[config.mk]
export PLATFORM = asap7
export DESIGN_NAME = alu_unit
export DESIGN_NICKNAME = d
export VERILOG_FILES = /design/src/rtl/alu_pkg.sv /design/src/rtl/alu_shift_add_mul.sv /design/src/rtl/alu_unit.sv
export SDC_FILE = /design/constraint.sdc
export NUM_CORES = 1
export LEC_CHECK = 0
export ABC_AREA = 0
export BUFFER_PORTS_ARGS = -buffer_cell BUFx4_ASAP7_75t_R
export CAP_MARGIN = 10
export CORE_MARGIN = 1
export CORE_UTILIZATION = 50
export CORNER = TC
export CTS_BUF_LIST = BUFx8_ASAP7_75t_R
export DETAILED_ROUTE_END_ITERATION = 10
export PLACE_DENSITY = 0.67
export SLEW_MARGIN = 40
export SYNTH_ARGS = -nofsm -noshare
export SYNTH_HDL_FRONTEND = slang
export SYNTH_SLANG_ARGS = --single-unit
[constraint.sdc]
# times in ps, capacitances in fF
create_clock -name CLK -period 760 [get_ports CLK]
set_input_delay 228 -clock CLK [delete_from_list [all_inputs] [get_ports CLK]]
set_output_delay 228 -clock CLK [all_outputs]
set_load 2 [all_outputs]
[src/rtl/alu_pkg.sv]
// Shared definitions for the ALU: operation codes and controller states.
package alu_pkg;

    localparam logic [2:0] OP_ADD = 3'b000;
    localparam logic [2:0] OP_SUB = 3'b001;
    localparam logic [2:0] OP_AND = 3'b010;
    localparam logic [2:0] OP_OR  = 3'b011;
    localparam logic [2:0] OP_XOR = 3'b100;
    localparam logic [2:0] OP_SHL = 3'b101;
    localparam logic [2:0] OP_SHR = 3'b110;
    localparam logic [2:0] OP_MUL = 3'b111;

    typedef enum logic [1:0] {
        ST_IDLE = 2'd0,
        ST_MUL  = 2'd1,
        ST_DONE = 2'd2
    } state_t;

endpackage

[src/rtl/alu_shift_add_mul.sv]
// Iterative unsigned multiplier: one shift-add step per step_i cycle.
// product_o is the product as it will be after the current step, so the
// controller can latch the final value on the same edge as the last step.
module alu_shift_add_mul #(
    parameter int WIDTH = 8
) (
    input  logic                         clk,
    input  logic                         rst_n,
    input  logic                         start_i,
    input  logic                         step_i,
    input  logic [WIDTH-1:0]             a_i,
    input  logic [WIDTH-1:0]             b_i,
    output logic [2*WIDTH-1:0]           product_o,
    output logic [$clog2(WIDTH+1)-1:0]   done_count_o
);

    localparam int CW = $clog2(WIDTH+1);

    logic [2*WIDTH-1:0] prod_q, prod_d;
    logic [2*WIDTH-1:0] mcand_q;
    logic [WIDTH-1:0]   mplier_q;
    logic [CW-1:0]      cnt_q;

    // Add the shifted multiplicand when the current multiplier LSB is set.
    always_comb begin
        prod_d = prod_q;
        if (mplier_q[0]) prod_d = prod_q + mcand_q;
    end

    // Operand capture on start, then one partial-product step per cycle.
    always_ff @(posedge clk) begin
        if (!rst_n) begin
            prod_q   <= '0;
            mcand_q  <= '0;
            mplier_q <= '0;
            cnt_q    <= '0;
        end else if (start_i) begin
            prod_q   <= '0;
            mcand_q  <= {{WIDTH{1'b0}}, a_i};
            mplier_q <= b_i;
            cnt_q    <= '0;
        end else if (step_i) begin
            prod_q   <= prod_d;
            mcand_q  <= mcand_q << 1;
            mplier_q <= mplier_q >> 1;
            cnt_q    <= cnt_q + CW'(1);
        end
    end

    assign product_o    = prod_d;
    assign done_count_o = cnt_q;

endmodule

[src/rtl/alu_unit.sv]
// Single-issue ALU: one-cycle logic/arith ops, WIDTH-cycle iterative multiply.
// Result and flags are registered and only change when an operation completes.
module alu_unit
    import alu_pkg::*;
#(
    parameter int WIDTH = 8
) (
    input  logic             CLK,
    input  logic             CLR,
    input  logic             START,
    input  logic [2:0]       OP,
    input  logic [WIDTH-1:0] REGA,
    input  logic [WIDTH-1:0] REGB,
    input  logic             EU,
    output logic [WIDTH-1:0] result,
    output logic             BUSY,
    output logic             DONE,
    output logic             CF,
    output logic             ZF,
    output logic             NF,
    output logic             VF
);

    localparam int         CW   = $clog2(WIDTH+1);
    localparam int         M    = WIDTH - 1;
    localparam logic [CW-1:0] LAST = CW'(WIDTH - 1);

    state_t             state_q;
    logic [WIDTH-1:0]   res_q, res_d;
    logic               cf_q, zf_q, nf_q, vf_q, cf_d, vf_d;
    logic               busy_q, done_q;
    logic [WIDTH:0]     add_w, sub_w;
    logic [2*WIDTH-1:0] mul_prod;
    logic [CW-1:0]      mul_cnt;
    logic               mul_start, mul_step;

    assign add_w = {1'b0, REGA} + {1'b0, REGB};
    assign sub_w = {1'b0, REGA} - {1'b0, REGB};

    assign mul_start = (state_q == ST_IDLE) && START && (OP == OP_MUL);
    assign mul_step  = (state_q == ST_MUL);

    alu_shift_add_mul #(.WIDTH(WIDTH)) u_mul (
        .clk          (CLK),
        .rst_n        (CLR),
        .start_i      (mul_start),
        .step_i       (mul_step),
        .a_i          (REGA),
        .b_i          (REGB),
        .product_o    (mul_prod),
        .done_count_o (mul_cnt)
    );

    // Single-cycle datapath; MUL is handled by the iterative unit.
    always_comb begin
        res_d = '0;
        cf_d  = 1'b0;
        vf_d  = 1'b0;
        case (OP)
            OP_ADD: begin
                res_d = add_w[WIDTH-1:0];
                cf_d  = add_w[WIDTH];
                vf_d  = (REGA[M] == REGB[M]) && (add_w[M] != REGA[M]);
            end
            OP_SUB: begin
                res_d = sub_w[WIDTH-1:0];
                cf_d  = sub_w[WIDTH];
                vf_d  = (REGA[M] != REGB[M]) && (sub_w[M] != REGA[M]);
            end
            OP_AND: res_d = REGA & REGB;
            OP_OR:  res_d = REGA | REGB;
            OP_XOR: res_d = REGA ^ REGB;
            OP_SHL: begin
                res_d = REGA << 1;
                cf_d  = REGA[M];
            end
            OP_SHR: begin
                res_d = REGA >> 1;
                cf_d  = REGA[0];
            end
            default: ;
        endcase
    end

    // Controller: accept in IDLE, iterate in MUL, pulse DONE for one cycle.
    always_ff @(posedge CLK) begin
        if (!CLR) begin
            state_q <= ST_IDLE;
            res_q   <= '0;
            cf_q    <= 1'b0;
            zf_q    <= 1'b0;
            nf_q    <= 1'b0;
            vf_q    <= 1'b0;
            busy_q  <= 1'b0;
            done_q  <= 1'b0;
        end else begin
            done_q <= 1'b0;
            case (state_q)
                ST_IDLE: begin
                    if (START) begin
                        busy_q <= 1'b1;
                        if (OP == OP_MUL) begin
                            state_q <= ST_MUL;
                        end else begin
                            res_q   <= res_d;
                            cf_q    <= cf_d;
                            vf_q    <= vf_d;
                            zf_q    <= (res_d == '0);
                            nf_q    <= res_d[M];
                            done_q  <= 1'b1;
                            state_q <= ST_DONE;
                        end
                    end
                end
                ST_MUL: begin
                    if (mul_cnt == LAST) begin
                        res_q   <= mul_prod[WIDTH-1:0];
                        cf_q    <= |mul_prod[2*WIDTH-1:WIDTH];
                        vf_q    <= 1'b0;
                        zf_q    <= (mul_prod[WIDTH-1:0] == '0);
                        nf_q    <= mul_prod[M];
                        done_q  <= 1'b1;
                        state_q <= ST_DONE;
                    end
                end
                default: begin
                    busy_q  <= 1'b0;
                    state_q <= ST_IDLE;
                end
            endcase
        end
    end

    assign result = EU ? res_q : '0;
    assign BUSY   = busy_q;
    assign DONE   = done_q;
    assign CF     = cf_q;
    assign ZF     = zf_q;
    assign NF     = nf_q;
    assign VF     = vf_q;

endmodule

==> results of run 1 <==
[layer usage]
| metal | wire, um | share of wire (%) | GRT usage [%] | vias to the layer above |
|---|---|---|---|---|
| M2 | 674 | 40 | 21.8 | 3387 |
| M5 | 33 | 2.0 | 1.92 | 0 |
| M3 | 880 | 52 | 20.7 | 279 |
| M7 | 0 | 0 | 0 | - |
| M4 | 102 | 6.0 | 2.18 | 44 |
| M1 | - | - | - | 2364 |
| M6 | 0 | 0 | 0 | 0 |
[cell type report]
class                           instances  area [um^2]  area share (%)
Inverter                               76         3.32            3.89
Multi-Input combinational cell        499         55.5            65.0
Clock inverter                          7        0.831           0.973
Sequential cell                        59         17.2            20.2
Tap cell                               92         2.68            3.14
Timing Repair Buffer                   40         4.23            4.95
Clock buffer                            9         1.57            1.84
[through the flow]
step	cell area, um^2	hold WS [ps]	utilization [%]	power, uW	std cells
2_1_floorplan	80.4	66.2	-	160	690
5_1_grt	85.4	72.6	54.4	262	782
4_1_cts	85.4	69.3	54.4	255	782
3_3_place_gp	82.6	69.1	52.6	170	764
6_report	85.4	69.2	54.4	255	782
3_5_place_dp	83.0	69.2	52.9	170	766
[where the power goes]
group          switching (uW)  total [uW]  internal, uW
clock                    42.7        87.5          44.9
sequential               5.04         102          97.4
combinational            31.6        65.2          33.6
total                    79.3         255           176
[flip-flops by register name, indices dropped and copies added (netlist names)]
name,flops
u_mul.done_count_o,4
res_q,8
DONE,1
ZF,1
VF,1
u_mul.mplier_q,8
CF,1
BUSY,1
u_mul.mcand_q,16
state_q,2
u_mul.prod_q,16
[critical path, delay by kind of cell]
family          cells  cell delay, ps
compound gates      4             101
fa+ha+maj           6             209
buf+inv             4              72
simple gates        2              59
[logic make-up after synthesis]
| family | count (synthesis) |
|---|---|
| buffers and inverters | 132 |
| flip-flops | 59 |
| AO/OA/AOI/OAI | 182 |
| AND/OR/NAND/NOR | 234 |
| adder cells (fa/ha/maj) | 34 |
| XOR/XNOR | 49 |
[path summary, 6_finish.rpt]
check	start	end	slack, ps	depth (start not counted)
setup reg to reg	u_mul.mplier_q[0]$_SDFFE_PN0P_	CF$_SDFFE_PN0P_	307	7
hold reg to reg	CF$_SDFFE_PN0P_	CF$_SDFFE_PN0P_	69	2
hold / removal	CF$_SDFFE_PN0P_	CF$_SDFFE_PN0P_	69	2
setup / recovery	REGA[0]	ZF$_SDFFE_PN0P_	129	16
[Yosys cell counts, types with 28 or more instances]
| cell | n |
|---|---|
| NOR2x1 | 29 |
| INVx1 | 76 |
| AND3x1 | 28 |
| AND2x2 | 62 |
| BUFx2 | 52 |
| OA21x2 | 39 |
| XNOR2x2 | 31 |
| NAND2x1 | 50 |
| OA211x2 | 37 |
| MAJx2 | 29 |
| AO21x1 | 36 |
| DFFHQNx1 | 59 |
==> impl_metrics.ini, run 1 <==
[cells_and_area]
layout.nets = 713
drive_gt1_share_pct = 42.9
final_common_cell = INVx1
synthToLayoutAreaGrowth_pct = 6.22
num_antenna_cells = 0
fill_cells = 831
layout_common_cells = INVx1 (76), AND2x2 (62), DFFHQNx1 (59), NAND2x1 (50), OA21x2 (39)

[synth]
synthFlopType = DFFHQNx1
synth_area_um2 = 80.4
synth_compound_area_share_pct = 26.6
yosysWarnings = 1
synth_simple_gate_area_share_pct = 26.7
synth_top_area_share_pct = 21.4
synth.distinct_cells = 37
synth_comb_area_leader = simple AND/OR/NAND/NOR gates
syn_inst = 690
yosysSeqAreaShare_pct = 21.4
postSynthAreaPerCell_um2 = 0.116
async_flop_share_pct = 0
synth-adder-area-share_pct = 6.00
synthTopCellsByArea = DFFHQNx1 (21%), AND2x2 (6.7%), XNOR2x2 (6.2%), NAND2x1 (5.4%), OA211x2 (5.4%)
synth_top_area_cell = DFFHQNx1
synthXorXnorAreaFrac_pct = 9.78
synth_seq_cells = 59
synth_nets = 718

[critical_path]
arrival_ps = 672
critical_path_class = input port to flip-flop
cpMostUsedCell = MAJx2
worstPathCellList = BUFx4 > INVx1 > AND2x2 > FAx1 > INVx1 > MAJx2 > MAJx2 > MAJx2 > MAJx2 > FAx1 > AO21x1 > AO21x1 > AO221x1 > INVx1 > AND5x1 > OA21x2
critPathSlowestCell = FAx1
critical_path_required_ps = 801
end_kind = flip-flop
cp-start-kind = input port
worst-path-max-fanout = 6
max_stage_delay_ps = 66

[global_routing]
grt_max_degree = 35
grt_pass1_wl_um = 2670
grt_pass1_vias = 5530
grt.total_usage_pct = 9.69
overflow = 0

[clocking]
post-cts-setup-buffer-count = 0
clk_pin_slew_ps = 16
root_buffer = BUFx8
cts_resized = 0
cts_buffer_depth = 2
clock-sinks = 59
numCtsBuffers = 9
cts_tree = done
clock_latency_ps = 54
hold_buffers = 0
htreeDepth = 3

[route]
dr.first_iter.drc_count = 190
routed_wl_um = 1690
ant_nets = 0
wire_per_inst_um = 2.16
viasPerCell = 7.77
num_vias = 6074
post-route-drc-count = 0
first_pass_iters = 4

[sta]
fin_ws_ps = 129
fin_crit_sh_pct = 83.0
worst_slew_pin_slew_ps = 177
setup_tns_ps = 0
finClkSkew_ps = 3.28
drv_slew = 0
timing.slew.headroom_pct = 44.6
finalHoldViolCount = 0
fmax_ghz = 1.59
setup_viol = 0
fin_crit_ps = 631
rsz0062_at_grt = no

[floorplanning]
die_w_um = 14.7
pin_count = 37
die_y_um = 14.7
row_count = 46
start_util_pct = 51.2
dieArea_um2 = 215
coreArea_um2 = 157

[place]
gp_congestion = 0.567
dp_hpwl_um = 1290
numPortBuffers = 36
pre_cts_ws_ps = 73.1

[flow_run]
drv_cap = 0

[hold_path]
hp-class = flip-flop to flip-flop

[status]
status = completed

[pwr]
ir_drop_uv = 1070
power_density_mw_per_mm2 = 2990
p_leak_uw = 0.0829
No activity file was read; power rests on OpenSTA's default activity.
==> run 2, diff against run 1 <==
Settings changed: ABC_AREA 0 to 1, PLACE_DENSITY 0.67 to 0.69.
Clock period 760 ps to 578 ps, I/O delays scaled along.
==> impl_metrics.ini, run 2 <==
[sta]
drv_slew = 0
setup_viol = 0
finalHoldViolCount = 0
hold_ws_ps = 68.0
fin_crit_ps = 497
setup_tns_ps = 0
worst_slew_pin_slew_ps = 175
finClkSkew_ps = 3.34
timing.slew.headroom_pct = 45.2
rsz0062_at_grt = no
fin_crit_sh_pct = 86.0
fmax_ghz = 2.01

[pwr]
ir_drop_uv = 1390
internal-power_uw = 219
power_density_mw_per_mm2 = 3570
p_switching_uw = 100
p_leak_uw = 0.0819
combinationalPowerShare_pct = 24.9
pwr-share-clk_pct = 34.1
p_seq_share_pct = 41.1
sw_frac_of_total_pct = 31.4

[route]
dr.first_iter.drc_count = 68
ant_nets = 0
first_pass_iters = 4
num_vias = 6120
viasPerCell = 7.08
routed_wl_um = 1710
wire_per_inst_um = 1.98
post-route-drc-count = 0

[clocking]
hold_buffers = 0
clock_latency_ps = 54
root_buffer = BUFx8
cts_buffer_depth = 2
clock-sinks = 59
cts_tree = done
cts_resized = 0
post-cts-setup-buffer-count = 0
numCtsBuffers = 9
htreeDepth = 3
clk_pin_slew_ps = 14

[floorplanning]
pin_count = 37
start_util_pct = 51.4
dieArea_um2 = 224
coreArea_um2 = 164
die_w_um = 15.0
die_y_um = 15.0
row_count = 47

[global_routing]
grt_pass1_vias = 5742
overflow = 0
grt_pass1_wl_um = 2770
grt.total_usage_pct = 9.48
grt_max_degree = 28

[critical_path]
crit_buf_inv = 3
worstPathCellList = BUFx4 > INVx1 > NOR2x1 > FAx1 > INVx1 > NAND2x1 > AOI21x1 > NOR2x1 > AND2x2 > OAI21x1 > FAx1 > NAND2x1 > AND5x1 > OAI21x1 > NOR2x1 > NAND3x1 > AOI21x1
crit_path_start = REGB[0]
worst-path-max-fanout = 4
r2r-start = state_q[1]$_SDFFE_PN0P_
arrival_ps = 536
cp-start-kind = input port
critical_path_required_ps = 617
cpMostUsedCell = NOR2x1
end_kind = flip-flop
critical_path_class = input port to flip-flop
critPathSlowestCell = FAx1
critPathTopFamily = simple AND/OR/NAND/NOR gates
max_stage_delay_ps = 57

[synth]
synthTopCellsByArea = DFFHQNx1 (20%), NOR2x1 (9.4%), NAND2x1 (7.3%), AO21x1 (6.7%), AOI21x1 (6.4%)
synth_common_cells = INVx1 (105), NOR2x1 (91), NAND2x1 (70)
syn_inst = 756
synth_nets = 784
synth_top_area_share_pct = 20.4
synth_area_um2 = 84.3
synth_most_common_cell = INVx1
yosysWarnings = 1
synth_seq_cells = 59
yosysSeqAreaShare_pct = 20.4
synth_top_area_cell = DFFHQNx1
synthFlopType = DFFHQNx1
postSynthAreaPerCell_um2 = 0.111
async_flop_share_pct = 0
synth.distinct_cells = 43

[place]
placed_cell_area_um2 = 87.3
dp_hpwl_um = 1420
numPortBuffers = 36
gp_congestion = 0.582

[hold_path]
worstHoldStart = VF$_SDFFE_PN0P_
hp-class = flip-flop to flip-flop

[cells_and_area]
num_antenna_cells = 0
synthToLayoutAreaGrowth_pct = 6.16
multiInputGateArea_um2 = 58.2
layout.nets = 793
layout_common_cells = INVx1 (106), NOR2x1 (91), NAND2x1 (70), AO21x1 (65), DFFHQNx1 (59)
final_cell_area_um2 = 89.4
drive_gt1_share_pct = 26.6
final_common_cell = INVx1
seqCellArea_um2 = 17.2
fill_cells = 897
top_regs = u_mul.mcand_q (16), u_mul.prod_q (16)

[flow_run]
drv_cap = 0

[status]
status = completed
-- run 2: changes by cell type in the layout (fill, tap and decap cells not counted), moves of 11 or more --
cell / delta
NAND2x1: +20
AOI21x1: +37
AND2x2: -20
OR2x2: -11
MAJx2: -28
OA211x2: -32
INVx1: +30
NOR2x1: +62
OAI21x1: +32
XNOR2x2: -16
OR3x1: -13
AO21x1: +29
-- run 2: cell families (layout without fill, tap and decap cells) --
logic type,after synthesis,in the layout,synth area share (%)
compound gates,227,227,29.5
xor+xnor,39,39,7.46
fa+ha+maj,6,6,1.37
buf+inv,155,169,10.5
flops,59,59,20.4
simple gates,270,270,30.8
-- run 2: worst register-to-register path, delay by kind of cell, from the launching register on --
kind	cells	stage delay, ps
compound gates	2	38
buf+inv	3	97
flops	1	91
simple gates	5	161
-- run 2: final cells by class --
class / instances / area share (%)
Multi-Input combinational cell: 542 / 65.1
Sequential cell: 59 / 19.2
Inverter: 113 / 5.72
Timing Repair Buffer: 40 / 4.50
Tap cell: 94 / 3.06
Clock buffer: 9 / 1.76
Clock inverter: 7 / 0.603
-- run 2: metal layers --
layer | GRT usage [%] | wire length (um) | share of wire (%)
M7 | 0 | 0 | 0
M6 | 0 | 0 | 0
M5 | 1.82 | 26 | 1.5
M4 | 2.20 | 149 | 8.7
M2 | 22.1 | 678 | 40
M3 | 19.6 | 859 | 50
-- run 2: power by group through the flow --
| stage | Clock, uW | Sequential, uW | Combinational [uW] |
|---|---|---|---|
| 2_1_floorplan | 0 | 133 | 66.6 |
| 6_report | 109 | 131 | 79.4 |
| 4_1_cts | 110 | 131 | 79.2 |
| 5_1_grt | 114 | 131 | 82.9 |
| 3_3_place_gp | 0 | 135 | 78.3 |
| 3_5_place_dp | 0 | 135 | 79.1 |
-- run 2: stage by stage --
step	instances	utilization [%]	setup slack, ps	power [uW]
after detailed placement	848	53.3	21.3	214
after global placement	848	53.3	32.4	213
after global routing	864	54.6	69.4	328
after floorplan	756	-	59.4	200
after CTS	864	54.6	81.5	321
final	864	54.6	80.8	319
-- run 2: path summary, 6_finish.rpt --
path	slack [ps]	depth (start not counted)	endpoint
hold reg to reg	68	2	VF$_SDFFE_PN0P_
setup / recovery	81	17	ZF$_SDFFE_PN0P_
setup reg to reg	185	10	ZF$_SDFFE_PN0P_
hold / removal	68	2	VF$_SDFFE_PN0P_
==> run 3, diff against run 2 <==
Settings changed: CELL_PAD_IN_SITES_DETAIL_PLACEMENT set to 0, CELL_PAD_IN_SITES_GLOBAL_PLACEMENT set to 2, CORE_UTILIZATION 50 to 36, PLACE_DENSITY 0.69 to 0.76.
==> impl_metrics.ini, run 3 (synthesis results as in run 2) <==
[cells_and_area]
num_antenna_cells = 0
fill_cells = 1226
synthToLayoutAreaGrowth_pct = 6.70
final_cell_area_um2 = 89.9
top_regs = u_mul.mcand_q (16), u_mul.prod_q (16)
layout.nets = 792
layout_common_cells = INVx1 (106), NOR2x1 (91), NAND2x1 (70), AO21x1 (65), DFFHQNx1 (59)
multiInputGateArea_um2 = 58.2
final_common_cell = INVx1
drive_gt1_share_pct = 26.5
utilization_pct = 39.0
seqCellArea_um2 = 17.2

[global_routing]
m4_usage_pct = 1.76
grt.total_usage_pct = 7.69
gr-usage-m2_pct = 18.8
gr-max-usage-layer = M2
grt_pass1_vias = 5685
overflow = 0
grt_pass1_wl_um = 2940
grt_max_degree = 44
m3_usage_pct = 15.1

[clocking]
post-cts-setup-buffer-count = 0
clock-sinks = 59
numCtsBuffers = 9
hold_buffers = 0
cts_tree = done
root_buffer = BUFx8
cts_buffer_depth = 2
htreeDepth = 3
clk_pin_slew_ps = 13
cts_resized = 0
clock_latency_ps = 53

[sta]
rsz0062_at_grt = no
fin_crit_ps = 494
finClkSkew_ps = 3.18
drv_slew = 0
fin_crit_sh_pct = 85.5
fmax_ghz = 2.02
finalHoldViolCount = 0
setup_tns_ps = 0
timing.slew.headroom_pct = 53.3
worst_slew_pin_slew_ps = 149
setup_viol = 0

[hold_path]
hp-class = flip-flop to flip-flop

[route]
wire_per_inst_um = 2.11
viasPerCell = 6.88
ant_nets = 0
routed_wl_um = 1860
num_vias = 6059
first_pass_iters = 4
dr.first_iter.drc_count = 91
post-route-drc-count = 0

[status]
status = completed

[floorplanning]
pin_count = 37
die_w_um = 17.3
dieArea_um2 = 299
coreArea_um2 = 230
start_util_pct = 36.6
row_count = 56
die_y_um = 17.3

[pwr]
p_leak_uw = 0.0817
power_density_mw_per_mm2 = 3560
ir_drop_uv = 1230

[critical_path]
critical_path_class = input port to flip-flop
end_kind = flip-flop
critical_path_required_ps = 617
worst-path-max-fanout = 4
arrival_ps = 533
cp-start-kind = input port

[place]
placed_cell_area_um2 = 87.8
numPortBuffers = 36
gp_congestion = 0.577
dp_hpwl_um = 1530

[flow_run]
drv_cap = 0
[run 3: cell count changes in the layout (fill, tap and decap cells not counted), sizes merged]
cell | before | now
INV | 120 | 119
[run 3: report_power, final]
part	switching, uW	internal [uW]
clock	48.4	61.4
combinational	45.2	34.0
sequential	4.10	127
total	97.7	223
[run 3: area by class of cell]
type	count	share of cell area (%)
well taps	112	3.63
clock inverters	6	0.422
clock buffers	10	1.95
flip-flops and latches	59	19.1
inverters	113	5.69
repair buffers	39	4.38
multi-input cells	542	64.8
[run 3: metal layers]
metal	wire [um]	up-vias	part of all wire [%]
M7	0	-	0
M4	100	31	5.4
M5	31	0	1.7
M6	0	0	0
M3	892	219	48
M1	-	2456	-
M2	834	3353	45
[run 3: critical path: stages]
cell	delay, ps
BUFx4	25
INVx1	11
NOR2x1	13
FAx1	22
INVx1	22
NAND2x1	19
AOI21x1	12
NOR2x1	15
AND2x2	27
OAI21x1	14
FAx1	58
NAND2x1	20
AND5x1	41
OAI21x1	18
NOR2x1	16
NAND3x1	12
AOI21x1	12
[run 3: final timing paths]
| path | slack (ps) | cells after the start | to | startpoint |
|---|---|---|---|---|
| hold reg to reg | 66 | 2 | VF$_SDFFE_PN0P_ | VF$_SDFFE_PN0P_ |
| setup / recovery | 84 | 17 | ZF$_SDFFE_PN0P_ | REGB[0] |
| setup reg to reg | 200 | 9 | res_q[4]$_SDFFE_PN0P_ | state_q[1]$_SDFFE_PN0P_ |
| hold / removal | 66 | 2 | VF$_SDFFE_PN0P_ | VF$_SDFFE_PN0P_ |
[run 3: stage by stage]
step / std cells / total power [uW] / hold WS, ps / setup slack [ps]
2_1_floorplan: 756 / 200 / 64.6 / 59.4
4_1_cts: 881 / 322 / 67.2 / 85.0
3_5_place_dp: 865 / 215 / 66.9 / 25.0
5_1_grt: 881 / 331 / 68.6 / 66.2
3_3_place_gp: 865 / 214 / 66.4 / 28.3
6_report: 881 / 320 / 66.4 / 83.9
